===== src/rtl/coeff_block_reader_pkg.sv =====
// rtl/coeff_block_reader_pkg.sv - shared zigzag table, default sizes and FSM encoding
package coeff_block_reader_pkg;

  localparam int DEF_WIDTH      = 9;
  localparam int DEF_ADDR_WIDTH = 4;
  localparam int DEF_DEPTH      = 16;

  // Element [pos] is the raster address of zigzag scan position pos.
  localparam logic [15:0][3:0] ZIGZAG = {
    4'd15, 4'd14, 4'd11, 4'd7, 4'd10, 4'd13, 4'd12, 4'd9,
    4'd6,  4'd3,  4'd2,  4'd5, 4'd8,  4'd4,  4'd1,  4'd0
  };

  typedef enum logic [1:0] {
    ST_IDLE  = 2'd0,
    ST_READ  = 2'd1,
    ST_DRAIN = 2'd2
  } state_t;

  function automatic logic [3:0] zigzag_addr(input logic [3:0] pos);
    return ZIGZAG[pos];
  endfunction

endpackage


===== src/rtl/coeff_skid_fifo.sv =====
// rtl/coeff_skid_fifo.sv - 3-entry FIFO absorbing BRAM read latency under backpressure
module coeff_skid_fifo #(
  parameter int W = 14
) (
  input  logic         clk,
  input  logic         rst,
  input  logic         i_push,
  input  logic [W-1:0] i_data,
  input  logic         i_pop,
  output logic [W-1:0] o_head,
  output logic         o_valid,
  output logic [1:0]   o_count
);

  logic [W-1:0] r_mem [3];
  logic [1:0]   r_wr_ptr;
  logic [1:0]   r_rd_ptr;
  logic [1:0]   r_count;
  logic         w_pop;

  function automatic logic [1:0] ptr_inc(input logic [1:0] p);
    return (p == 2'd2) ? 2'd0 : p + 2'd1;
  endfunction

  assign w_pop   = i_pop && (r_count != 2'd0);
  assign o_valid = (r_count != 2'd0);
  assign o_count = r_count;
  // Head is forced to zero when empty so a cleared FIFO presents all-zero outputs.
  assign o_head  = o_valid ? r_mem[r_rd_ptr] : '0;

  always_ff @(posedge clk) begin
    if (!rst) begin
      r_wr_ptr <= 2'd0;
      r_rd_ptr <= 2'd0;
      r_count  <= 2'd0;
      for (int i = 0; i < 3; i++) r_mem[i] <= '0;
    end else begin
      if (i_push) begin
        r_mem[r_wr_ptr] <= i_data;
        r_wr_ptr        <= ptr_inc(r_wr_ptr);
      end
      if (w_pop) r_rd_ptr <= ptr_inc(r_rd_ptr);
      case ({i_push, w_pop})
        2'b10:   r_count <= r_count + 2'd1;
        2'b01:   r_count <= r_count - 2'd1;
        default: r_count <= r_count;
      endcase
    end
  end

endmodule


===== src/rtl/coeff_block_reader.sv =====
// rtl/coeff_block_reader.sv - zigzag read sequencer from coefficient BRAM port B to a valid/ready stream
module coeff_block_reader
  import coeff_block_reader_pkg::*;
#(
  parameter int WIDTH     = DEF_WIDTH,
  parameter int addrWIDTH = DEF_ADDR_WIDTH,
  parameter int DEPTH     = DEF_DEPTH,
  parameter bit REVERSE   = 1'b0
) (
  input  logic                 clk,
  input  logic                 rst,
  input  logic                 start,
  output logic                 busy,
  output logic                 done,
  output logic                 enb,
  output logic [addrWIDTH-1:0] addrb,
  input  logic [WIDTH-1:0]     dob,
  output logic [WIDTH-1:0]     m_data,
  output logic                 m_valid,
  input  logic                 m_ready,
  output logic [3:0]           m_index,
  output logic                 m_last
);

  state_t               r_state;
  state_t               w_next_state;
  logic [4:0]           r_issued;
  logic                 r_cap_valid;
  logic [3:0]           r_cap_index;
  logic                 r_cap_last;
  logic [addrWIDTH-1:0] r_addrb;
  logic                 r_done;

  logic                 w_enb;
  logic                 w_pop;
  logic                 w_start_ok;
  logic                 w_room;
  logic                 w_issue_last;
  logic [3:0]           w_scan;
  logic [1:0]           w_occ;
  logic                 w_fifo_valid;
  logic [WIDTH+4:0]     w_head;

  assign w_scan       = REVERSE ? ~r_issued[3:0] : r_issued[3:0];
  assign w_issue_last = (r_issued == 5'(DEPTH - 1));
  assign w_pop        = w_fifo_valid && m_ready;
  // The done cycle is already IDLE, so it must be excluded explicitly.
  assign w_start_ok   = (r_state == ST_IDLE) && start && !r_done;
  // Buffered plus in-flight elements may never exceed the 3 FIFO slots.
  assign w_room       = ({1'b0, w_occ} + {2'b00, r_cap_valid}) < (3'd3 + {2'b00, w_pop});

  always_comb begin
    w_next_state = r_state;
    w_enb        = 1'b0;
    case (r_state)
      ST_IDLE:  if (w_start_ok) w_next_state = ST_READ;
      ST_READ: begin
        if (w_room) begin
          w_enb = 1'b1;
          if (w_issue_last) w_next_state = ST_DRAIN;
        end
      end
      ST_DRAIN: if (w_pop && m_last) w_next_state = ST_IDLE;
      default:  w_next_state = ST_IDLE;
    endcase
  end

  always_ff @(posedge clk) begin
    if (!rst) begin
      r_state     <= ST_IDLE;
      r_issued    <= 5'd0;
      r_cap_valid <= 1'b0;
      r_cap_index <= 4'd0;
      r_cap_last  <= 1'b0;
      r_addrb     <= '0;
      r_done      <= 1'b0;
    end else begin
      r_state     <= w_next_state;
      r_done      <= (r_state == ST_DRAIN) && w_pop && m_last;
      r_cap_valid <= w_enb;
      if (w_start_ok) r_issued <= 5'd0;
      else if (w_enb) r_issued <= r_issued + 5'd1;
      if (w_enb) begin
        r_cap_index <= w_scan;
        r_cap_last  <= w_issue_last;
        r_addrb     <= addrWIDTH'(zigzag_addr(w_scan));
      end
    end
  end

  assign busy  = (r_state != ST_IDLE);
  assign done  = r_done;
  assign enb   = w_enb;
  assign addrb = w_enb ? addrWIDTH'(zigzag_addr(w_scan)) : r_addrb;

  coeff_skid_fifo #(.W(WIDTH + 5)) u_fifo (
    .clk     (clk),
    .rst     (rst),
    .i_push  (r_cap_valid),
    .i_data  ({r_cap_last, r_cap_index, dob}),
    .i_pop   (w_pop),
    .o_head  (w_head),
    .o_valid (w_fifo_valid),
    .o_count (w_occ)
  );

  assign m_valid = w_fifo_valid;
  assign m_last  = w_head[WIDTH+4];
  assign m_index = w_head[WIDTH+3:WIDTH];
  assign m_data  = w_head[WIDTH-1:0];

endmodule

===== config.mk =====
export PLATFORM = ihp-sg13g2
export DESIGN_NAME = coeff_block_reader
export DESIGN_NICKNAME = d
export VERILOG_FILES = /design/src/rtl/coeff_block_reader_pkg.sv /design/src/rtl/coeff_skid_fifo.sv /design/src/rtl/coeff_block_reader.sv
export SDC_FILE = /design/constraint.sdc
export NUM_CORES = 1
export LEC_CHECK = 0
export BUFFER_PORTS_ARGS = -buffer_cell sg13g2_buf_2
export CAP_MARGIN = 10
export CORE_UTILIZATION = 50
export CTS_CLUSTER_SIZE = 7
export DETAILED_ROUTE_END_ITERATION = 12
export HOLD_SLACK_MARGIN = 0.06
export PLACE_DENSITY = 0.78
export REMOVE_ABC_BUFFERS = 1
export SYNTH_ARGS = -nofsm -noshare
export SYNTH_HDL_FRONTEND = slang
export SYNTH_SLANG_ARGS = --single-unit

===== constraint.sdc =====
create_clock -name clk -period 1.65 [get_ports clk]
set_input_delay 0.33 -clock clk [delete_from_list [all_inputs] [get_ports clk]]
set_output_delay 0.33 -clock clk [all_outputs]
set_load 0.01 [all_outputs]

Yosys cells after proc, flatten, opt, wreduce, memory -nomap -nowiden
Memories as Yosys holds them, arrays and structs flattened. A register that Yosys moved wholly into a read port is not among the register bits. Cells that the tools add are included.

Memories: 2. Logic and storage cells: 72. Bits in writable memories: 42. ROM bits: 64. Flip-flop bits (word level): 24.

Mux-type cells: 24. Reductions and logical operators: 15. Equality and inequality tests: 11. Bitwise gates (word level): 1. $add $sub $neg: 7. Magnitude comparators: 2.

Memory list: (name not given) (depth 16, width 4, rd ports 1, clocked after memory_dff 1, wr ports 0, RTL line coeff_block_reader_pkg.sv:21) `return ZIGZAG[pos];`; u_fifo.r_mem (depth 3, width 14, rd ports 1, clocked after memory_dff 1, wr ports 3, RTL line coeff_skid_fifo.sv:15) `logic [W-1:0] r_mem [3];`.

Operators with widths (count): 2-to-1 mux 14 bit (2); 2-to-1 mux 2 bit (9); 2-to-1 mux 4 bit (4); OR reduction 14 bit (1); equality test 2 bit (second input constant) (4); != test 2 bit (second input constant) (4); logical AND 1 bit (7); 2-to-1 mux 1 bit (7); adder 2 x 1 -> 2 bit (second input constant) (3); case mux 2 bit (3 select lines) (1); nonzero test 2 bit (3); adder 5 x 1 -> 5 bit (second input constant) (1); equality test 5 x 4 -> 1 bit (second input constant) (1); < comparator 4 x 5 -> 1 bit (second input constant) (1); equality test 2 x 1 -> 1 bit (second input constant) (2); case mux 2 bit (2 select lines) (1); AND reduction 4 bit (1); adder 2 x 1 -> 3 bit (1); adder 2 x 1 -> 3 bit (first input constant) (1); < comparator 3 bit (1); logical NOT 2 bit (1); OR reduction 2 bit (1); subtractor 2 x 1 -> 2 bit (second input constant) (1); logical NOT 1 bit (1); NOT 1 bit (1).

Longest topological paths before layout
Gate-level depths: netlist (run 1).

Depth in word-level cells: 8. Gate-level depth with buffers: 6.

Cells and area by module
From an unflattened synthesis (run 1), not the netlist that was laid out.

Cells, all modules: 373. Area total of the unflattened synthesis: 8001.5 µm².

Modules (own cells, without submodules): coeff_skid_fifo (area each 5791.6 µm², times used 1, cells each 242, seq. area each 3135.3 µm²); coeff_block_reader (area each 2209.9 µm², times used 1, cells each 131, seq. area each 1077.8 µm²).

Worst setup path after synthesis (run 1)
OpenSTA, ideal clock, no wires.

Path kind: input-to-output. Start: input port m_ready. End: output port addrb[0]. Path buffers: 1. Setup slack: 0.344 ns. Cell stages on the path: 4. Required time: 1.320 ns. Arrival time: 0.976 ns. Cells stage by stage: nor2b_1 a221oi_1 buf_2 mux2_1.

Longest elaborated chain between the ends: 6.

RTL lines: from (decl) (RTL line coeff_block_reader.sv:20) `input logic m_ready,`; logical AND 1 bit (RTL line coeff_block_reader.sv:46) `assign w_pop = w_fifo_valid && m_ready;`; adder 2 x 1 -> 3 bit (RTL line coeff_block_reader.sv:50) `assign w_room = ({1'b0, w_occ} + {2'b00, r_cap_valid}) < (3'd3 + {2'b00, w_pop});`; < comparator 3 bit (RTL line coeff_block_reader.sv:50); 2-to-1 mux 1 bit (RTL line coeff_block_reader.sv:58) `if (w_room) begin`; 2-to-1 mux 1 bit (RTL line coeff_block_reader.sv:55) `case (r_state)`; 2-to-1 mux 4 bit; to (decl) (RTL line coeff_block_reader.sv:16) `output logic [addrWIDTH-1:0] addrb,`.

No other way between the ends.

Worst setup path after layout (run 1)
Start: register u_fifo.r_count[0], in the netlist u_fifo.o_count[0]. End: output port addrb[0].

Longest elaborated chain between the ends: 7.

RTL lines: from (decl) (RTL line coeff_skid_fifo.sv:18) `logic [1:0] r_count;`; from (signal assigned) (RTL line coeff_skid_fifo.sv:44) `2'b10: r_count <= r_count + 2'd1;`; from (signal assigned) (RTL line coeff_skid_fifo.sv:45) `2'b01: r_count <= r_count - 2'd1;`; from (signal assigned) (RTL line coeff_skid_fifo.sv:46) `default: r_count <= r_count;`; nonzero test 2 bit (RTL line coeff_skid_fifo.sv:26) `assign o_valid = (r_count != 2'd0);`; logical AND 1 bit (RTL line coeff_block_reader.sv:46); adder 2 x 1 -> 3 bit (RTL line coeff_block_reader.sv:50); < comparator 3 bit * (RTL line coeff_block_reader.sv:50); 2-to-1 mux 1 bit * (RTL line coeff_block_reader.sv:58); 2-to-1 mux 1 bit * (RTL line coeff_block_reader.sv:55); 2-to-1 mux 4 bit *.

Mark *: on every way between the ends. The rest lies on a longest branch, timed or not.

==> results.toml, run 1 <==
[power]
powerDensity_nw_per_um2 = 480
p_leak_nw = 406
p_total_mw = 4.36
ir_drop_v = 0.00868

[synth]
synthCells = 426
avgSynthCellArea_um2 = 17.7
synth_seq_cells = 86
synth_cell_type_count = 28
synth_top_area_share_pct = 55.8
yosysSeqAreaShare_pct = 55.8
yosys_warnings = 1
synthMostInstantiatedCell = "dfrbpq_1"
synth_area_leader_cell = "dfrbpq_1"
synthTopCellsByArea = "dfrbpq_1, nand2_1, o21ai_1"
synth_area_um2 = 7560
synth_top_cells_by_count = "dfrbpq_1, nand2_1, o21ai_1, buf_1, and2_1"
ys.flop_type = "dfrbpq_1"

[worst_setup_path]
cp.required_ns = 1.32
cp-end-kind = "output port"
crit_top_cell = "buf_2"
cp_max_fo = 5
cp_cell_sequence = "nor2b_2 > a221oi_1 > buf_2 > mux2_1 > buf_2"
crit_arrival_ns = 1.28
criticalPathCategory = "reg2out"
critical-path-max-stage-delay_ns = 0.23
cp_slowest_cell = "a221oi_1"
start_kind = "flip-flop"
rr_worst_depth = 9

[die]
initial_utilization_pct = 51.0
die_h_um = 158
rows = 32
dieArea_um2 = 24900
coreArea_um2 = 14800
die_width_um = 158
io_pins = 35
tap_cells = 0

[sta]
worst-slew-pin-transition_ns = 0.332
fmax_mhz = 620
post-route-period-util_pct = 97.8
skew_ns = 0.00392
final.min_clock_period_ns = 1.61
drv_slew = 0
rsz0062_at_grt = "yes"
relSlewSlack_pct = 86.7
drv_fanout = 1
hold_viol = 0
setup_slack_ns = 0.0368
finalSetupViolCount = 0

[grt]
grt_pass1_vias = 3268
grt_use_total_pct = 7.20
antenna_found_initial = 0
grt_max_degree = 17
grt_pass1_wl_um = 20500
grt.overflow.total = 0

[clock_network]
cts.htree.levels = 4
numCtsBuffers = 17
clock-sinks = 86
clk_path_buf_depth = 2
clkLatencyLatePin_ns = 0.34
cts_tree = "built"
cts_hold_buf = 0
clkTransAtPathRegs_ns = 0.03
cts_root_buffer = "buf_4"

[run_status]
violations = "fanout limit"
status = "finished with violations"

[placed_design]
io_buffers = 34
dpl.cell_count = 555
dp_hpwl_um = 9680
dp_slack_ns = 0.0428
gp_congestion = 0.473
place_area_um2 = 8580

[hold_path]
hold_path_class = "in2reg"
min_delay_path_depth = 3

[routing]
vias = 3218
detail-route-antenna-nets = 0
wl_um = 12700
dr.pass1.iters = 4
remaining_drc_errors = 0
viasPerCell = 5.48
wl_per_cell_um = 21.6
drt_iter0_drc = 218

[cells_and_area]
final_cells = 587
final_nets = 592
insertedDiodeCount = 0
syn_to_final_growth_pct = 20.2
drive_gt1_share_pct = 11.4
design_area_um2 = 9080

[job]
max_cap_viol_count = 0
routing by layer:
| layer | global-route usage [%] | vias to the layer above | wire length, um |
|---|---|---|---|
| Metal1 | - | 1751 | - |
| Metal2 | 19.5 | 1403 | 7360 |
| Metal3 | 10.3 | 64 | 5080 |
| Metal4 | 0.0552 | 0 | 250 |
| Metal5 | 0 | - | 0 |
area by class of cell:
| class | instances | area (um^2) |
|---|---|---|
| fillers | 749 | 5720 |
| flip-flops and latches | 86 | 4220 |
| multi-input cells | 285 | 2980 |
| repair buffers | 81 | 689 |
| tie cells | 86 | 624 |
| clock buffers | 17 | 392 |
| inverters | 22 | 120 |
| clock inverters | 10 | 54.4 |
repair_timing:
action | 4_1_cts | 5_1_grt
setup buffers | 3 | 2
resized for setup | 3 | 6
hold endpoints to repair | 0 | 0
pin swaps | 1 | 2
endpoints found under the setup margin | 14 | 14
cell usage in the layout, fill, tap and decap left out:
cell,n
tiehi,86
o21ai_1,60
buf_1,41
and2_2,1
inv_1,32
xor2_1,3
xnor2_1,4
a21o_1,1
nor2_1,16
a22oi_1,2
nand3b_1,4
nor2_2,2
nor2b_1,4
and2_1,23
a21oi_1,17
mux4_1,14
mux2_1,5
nor3_1,6
nand2b_2,1
or2_1,2
nor2b_2,1
nand2b_1,9
nor4_1,5
or2_2,1
dfrbpq_1,82
dfrbpq_2,4
nand2_1,76
a221oi_1,2
nand3_1,19
buf_2,38
buf_8,18
buf_4,1
nand4_1,4
or3_1,3
power breakdown:
part	total [mW]	switching, mW	internal, mW
Sequential	2.88	0.0170	2.86
Combinational	0.192	0.107	0.0852
Clock	1.29	0.541	0.750
state kept, by name, indices dropped and copies added (netlist names), named ones only:
register and cells:
r_state 2, u_fifo.r_mem 56, r_cap_last 1, u_fifo.r_rd_ptr 2, u_fifo.o_count 2, done 1, r_cap_index 4, r_cap_valid 1
r_issued 5, u_fifo.r_wr_ptr 2, r_addrb 4
worst max-delay path, delay by kind of cell (launching register included):
family                 cells  cell delay, ns
buffers and inverters      2            0.25
AO/OA/AOI/OAI              1            0.23
flip-flops                 1            0.19
multiplexers               1            0.18
AND/OR/NAND/NOR            1            0.10
kinds of logic after synthesis:
logic type             share of synthesized area (%)
buffers and inverters                           4.75
AO/OA/AOI/OAI                                   10.1
multiplexers                                    8.26
other                                         0.0960
XOR/XNOR                                        1.34
flip-flops                                      55.8
AND/OR/NAND/NOR                                 19.7
worst paths after layout:
path	startpoint	endpoint	slack (ns)
worst max register to register	u_fifo.o_count[0]	flip-flop	0.17
worst min register to register	u_fifo.r_mem[3][8]	u_fifo.r_mem[3][8]	0.29
worst min-delay path	dob[8]	u_fifo.r_mem[2][8]	0.16
worst max-delay path	u_fifo.o_count[0]	addrb[0]	0.04
through the flow:
step | utilization, % | hold WS, ns | setup TNS [ns]
final | 61.4 | 0.163 | 0
after global routing | 61.4 | 0.141 | -0.370
after CTS | 61.1 | 0.149 | 0
after global placement | 57.9 | 0.272 | 0
after floorplan | - | 0.262 | -7.43
after detailed placement | 57.9 | 0.277 | 0
Power figures use the tool's default switching activity.
==> run 2, diff against run 1 <==
Settings changed: CORE_MARGIN set to 25, CORE_UTILIZATION 50 to 58, PLACE_DENSITY 0.78 to 0.87.
==> results.toml, run 2 (same netlist as run 1, synthesis figures left out) <==
[cells_and_area]
final_nets = 597
mostFrequentLayoutCells = "tiehi, dfrbpq_1, nand2_1, o21ai_1, buf_1"
reg_top3 = "u_fifo.r_mem: 56 flops, r_issued: 5 flops"
final_common_cell = "tiehi"
insertedDiodeCount = 0
largest_register_ffs = 56
fillerInstances = 528
syn_to_final_growth_pct = 20.2
top_register = "u_fifo.r_mem"
design_area_um2 = 9090
drive_gt1_share_pct = 10.5

[clock_network]
cts_tree = "built"
cts.htree.levels = 4
cts_hold_buf = 0
numCtsBuffers = 17
clock-sinks = 86
cts_root_buffer = "buf_4"
clkLatencyLatePin_ns = 0.33
clkTransAtPathRegs_ns = 0.03
clk_path_buf_depth = 2

[power]
p_leak_nw = 261
powerDensity_nw_per_um2 = 478
ir_drop_v = 0.00731
p_int_mw = 3.69
power_frac_comb_pct = 4.5
pwr-share-clk_pct = 29.3
p_sw_uw = 650
p_total_mw = 4.34
p_seq_share_pct = 66.2
sw_frac_of_total_pct = 15.0

[sta]
drv_fanout = 1
relSlewSlack_pct = 85.2
worst-slew-pin-transition_ns = 0.370
hold_viol = 0
rsz0062_at_grt = "yes"
fin_tns_setup_ns = 0
fmax_mhz = 627
drv_slew = 0
whs_ns = 0.179
post-route-period-util_pct = 96.7
skew_ns = 0.00493
finalSetupViolCount = 0
final.min_clock_period_ns = 1.59
setup_slack_ns = 0.0552

[worst_setup_path]
cp.required_ns = 1.32
cp-end-kind = "output port"
crit_arrival_ns = 1.26
start_kind = "flip-flop"
criticalPathCategory = "reg2out"
cp_max_fo = 7

[die]
rows = 29
io_pins = 35
coreArea_um2 = 12400
die_width_um = 164
dieArea_um2 = 26900
die_h_um = 164
tap_cells = 0
initial_utilization_pct = 60.9

[job]
max_cap_viol_count = 0

[routing]
metal4_length_um = 450
drt_iter0_drc = 264
dr.pass1.iters = 4
wl_um = 12900
remaining_drc_errors = 0
vias = 3214
viasPerCell = 5.43
metal2Wirelength_um = 7510
wl_per_cell_um = 21.8
detail-route-antenna-nets = 0
wl_metal3_um = 4980
highest_layer = "Metal4"

[grt]
grt_max_degree = 17
grt.overflow.total = 0
grt_pass1_wl_um = 21100
grt_use_total_pct = 6.85
grt_pass1_vias = 3328
antenna_found_initial = 0

[run_status]
violations = "fanout limit"
status = "finished with violations"

[placed_design]
place_area_um2 = 8580
io_buffers = 34
gp_congestion = 0.508
dp_hpwl_um = 10100
dp_slack_ns = 0.129

[hold_path]
hold_path_class = "in2reg"
[run 2: layout make-up]
| type | count | area, um^2 | share of cell area [%] |
|---|---|---|---|
| sequential | 86 | 4220 | 46.4 |
| multi-input combinational | 285 | 2980 | 32.8 |
| timing repair buffer | 86 | 699 | 7.69 |
| tie | 86 | 624 | 6.87 |
| clock buffer | 17 | 392 | 4.31 |
| inverter | 22 | 120 | 1.32 |
| clock inverter | 10 | 54.4 | 0.599 |
[run 2: worst paths after layout]
| check | start | to | slack [ns] | cells past startpoint |
|---|---|---|---|---|
| setup / recovery | u_fifo.o_count[0] | addrb[3] | 0.06 | 5 |
| hold / removal | dob[7] | u_fifo.r_mem[2][7] | 0.18 | 3 |
| setup reg to reg | u_fifo.o_count[0] | flip-flop | 0.29 | 8 |
| hold reg to reg | u_fifo.r_mem[3][12] | u_fifo.r_mem[3][12] | 0.28 | 2 |
[run 2: power groups by stage]
stage               logic, mW  registers, mW  clock network [mW]
global placement        0.178           2.90                   0
detailed placement      0.185           2.90                   0
floorplan               0.117           2.90                   0
finish                  0.195           2.87                1.27
CTS                     0.188           2.87                1.29
global route            0.218           2.87                1.37
[run 2: per-stage QoR]
step	cells	utilization, %
after floorplan	479	-
after global placement	558	69.1
after detailed placement	558	69.1
after CTS	586	72.8
after global routing	592	73.2
final	592	73.2
[run 2: repair_timing]
item,4_1_cts,5_1_grt
gates resized for setup,2,3
pin swaps,0,1
setup buffers,1,6
setup endpoints to repair,5,5
[run 2: critical path: stages (launching register included)]
cell and delay, ns:
dfrbpq_2 0.19, nand2b_2 0.12, a221oi_1 0.17, buf_4 0.17, mux2_1 0.18, buf_2 0.09
[run 2: metal layers]
metal	GRT usage (%)	up-vias
Metal4	0	0
Metal2	18.9	1374
Metal3	9.59	78
Metal5	0	-
Metal1	-	1762
==> run 3, diff against run 2 <==
Settings changed: PLACE_DENSITY 0.87 to 0.77, SETUP_SLACK_MARGIN set to 0.4.
==> results.toml, run 3 (same netlist as run 1, synthesis figures left out) <==
[sta]
worst-slew-pin-transition_ns = 0.253
setup_slack_ns = 0.109
drv_slew = 0
hold_viol = 0
skew_ns = 0.00576
rsz0062_at_grt = "yes"
fmax_mhz = 649
relSlewSlack_pct = 89.9
final.min_clock_period_ns = 1.54
whs_ns = 0.171
fin_tns_setup_ns = 0
finalSetupViolCount = 0
post-route-period-util_pct = 93.4
drv_fanout = 1

[die]
rows = 29
dieArea_um2 = 26900
die_width_um = 164
io_pins = 35
initial_utilization_pct = 60.9
tap_cells = 0
coreArea_um2 = 12400
die_h_um = 164

[grt]
grt_pass1_wl_um = 21100
grt_max_degree = 17
grt_use_total_pct = 6.91
antenna_found_initial = 0
grt_pass1_vias = 3369
grt.overflow.total = 0

[cells_and_area]
design_area_um2 = 9530
reg_top3 = "u_fifo.r_mem: 56 flops, r_issued: 5 flops"
insertedDiodeCount = 0
final_nets = 612
final_common_cell = "tiehi"
fillerInstances = 536
largest_register_ffs = 56
drive_gt1_share_pct = 14.3
final_util_pct = 76.8
syn_to_final_growth_pct = 26.1
mostFrequentLayoutCells = "tiehi, dfrbpq_1, nand2_1, o21ai_1, buf_1"
final_cells = 607
top_register = "u_fifo.r_mem"

[worst_setup_path]
cp-end-kind = "output port"
path_buf_inv = 2
r2r_start = "u_fifo.o_count[0]"
cp.required_ns = 1.32
rrSetupSlack_ns = 0.24
critical-path-max-stage-delay_ns = 0.19
cp_cell_sequence = "nand2b_2 > a221oi_1 > buf_4 > mux2_1 > buf_2"
cp_max_fo = 7
cp-endpoint = "addrb[3]"
start_kind = "flip-flop"
startpoint = "u_fifo.o_count[0]"
cpLargestDelayFamily = "buffers and inverters"
crit_arrival_ns = 1.21
rr_worst_depth = 9
cp_slowest_cell = "dfrbpq_2"
cp.depth = 5
criticalPathCategory = "reg2out"

[power]
power_frac_comb_pct = 5.5
powerDensity_nw_per_um2 = 462
p_total_mw = 4.40
sw_frac_of_total_pct = 15.2
p_seq_share_pct = 65.3
p_leak_nw = 237
p_sw_uw = 669
ir_drop_v = 0.00950
p_int_mw = 3.73
pwr-share-clk_pct = 29.2

[placed_design]
dp_hpwl_um = 9760
gp_congestion = 0.496
dp_slack_ns = 0.181
dpl.cell_count = 559
io_buffers = 34
place_area_um2 = 8610

[clock_network]
cts_hold_buf = 0
clkLatencyLatePin_ns = 0.33
clk_path_buf_depth = 2
clkTransAtPathRegs_ns = 0.04
numCtsBuffers = 17
cts_root_buffer = "buf_4"
clock-sinks = 86
cts_tree = "built"
cts.htree.levels = 4

[routing]
wl_um = 13100
dr.pass1.iters = 4
wl_per_cell_um = 21.6
viasPerCell = 5.52
drt_iter0_drc = 244
vias = 3349
detail-route-antenna-nets = 0
remaining_drc_errors = 0

[hold_path]
min_delay_path_depth = 3
hold_path_class = "in2reg"

[run_status]
violations = "fanout limit"
status = "finished with violations"

[job]
max_cap_viol_count = 0
run 3: cell types whose count changed in the layout (fill, tap and decap cells not counted), sizes merged:
cell / previous run / this run
buf: 103 / 118
run 3: layout make-up:
class	instances	area [um^2]	share of cell area (%)
clock inverter	10	54.4	0.571
timing repair buffer	101	1120	11.7
clock buffer	17	392	4.11
inverter	22	120	1.26
multi-input combinational	285	3000	31.5
tie	86	624	6.55
sequential	86	4220	44.3
run 3: tightest hold or removal path: stages:
cell and delay (ns):
buf_2 0.07, nand2_1 0.03, o21ai_1 0.04
run 3: worst min path at each step:
stage / start / to / slack [ns]
finish: dob[6] / u_fifo.r_mem[2][6] / 0.17
global route: dob[1] / u_fifo.r_mem[2][1] / 0.14
CTS: dob[6] / u_fifo.r_mem[2][6] / 0.15
detailed placement: u_fifo.r_mem[3][1] / u_fifo.r_mem[3][1] / 0.28
global placement: u_fifo.r_mem[3][1] / u_fifo.r_mem[3][1] / 0.27
floorplan: u_fifo.r_mem[3][0] / u_fifo.r_mem[3][0] / 0.26
run 3: repair_timing:
action                                  4_1_cts  5_1_grt
endpoints found under the setup margin       28       51
setup buffers                                17        4
gates resized for setup                      18       29
pin swaps                                     4       11
gates cloned                                  0        0
run 3: metal layers:
layer	track usage (%)	wire, um	share of wire [%]	vias to the layer above
Metal1	-	-	-	1795
Metal2	18.6	7300	56	1474
Metal3	9.85	5370	41	80
Metal4	0.204	424	3.2	0
Metal5	0	0	0	-
run 3: power groups by stage:
stage | logic (mW) | clock network (mW) | registers [mW]
4_1_cts | 0.202 | 1.31 | 2.87
3_5_place_dp | 0.187 | 0 | 2.90
2_1_floorplan | 0.117 | 0 | 2.90
6_report | 0.240 | 1.28 | 2.87
5_1_grt | 0.263 | 1.40 | 2.87
3_3_place_gp | 0.183 | 0 | 2.90
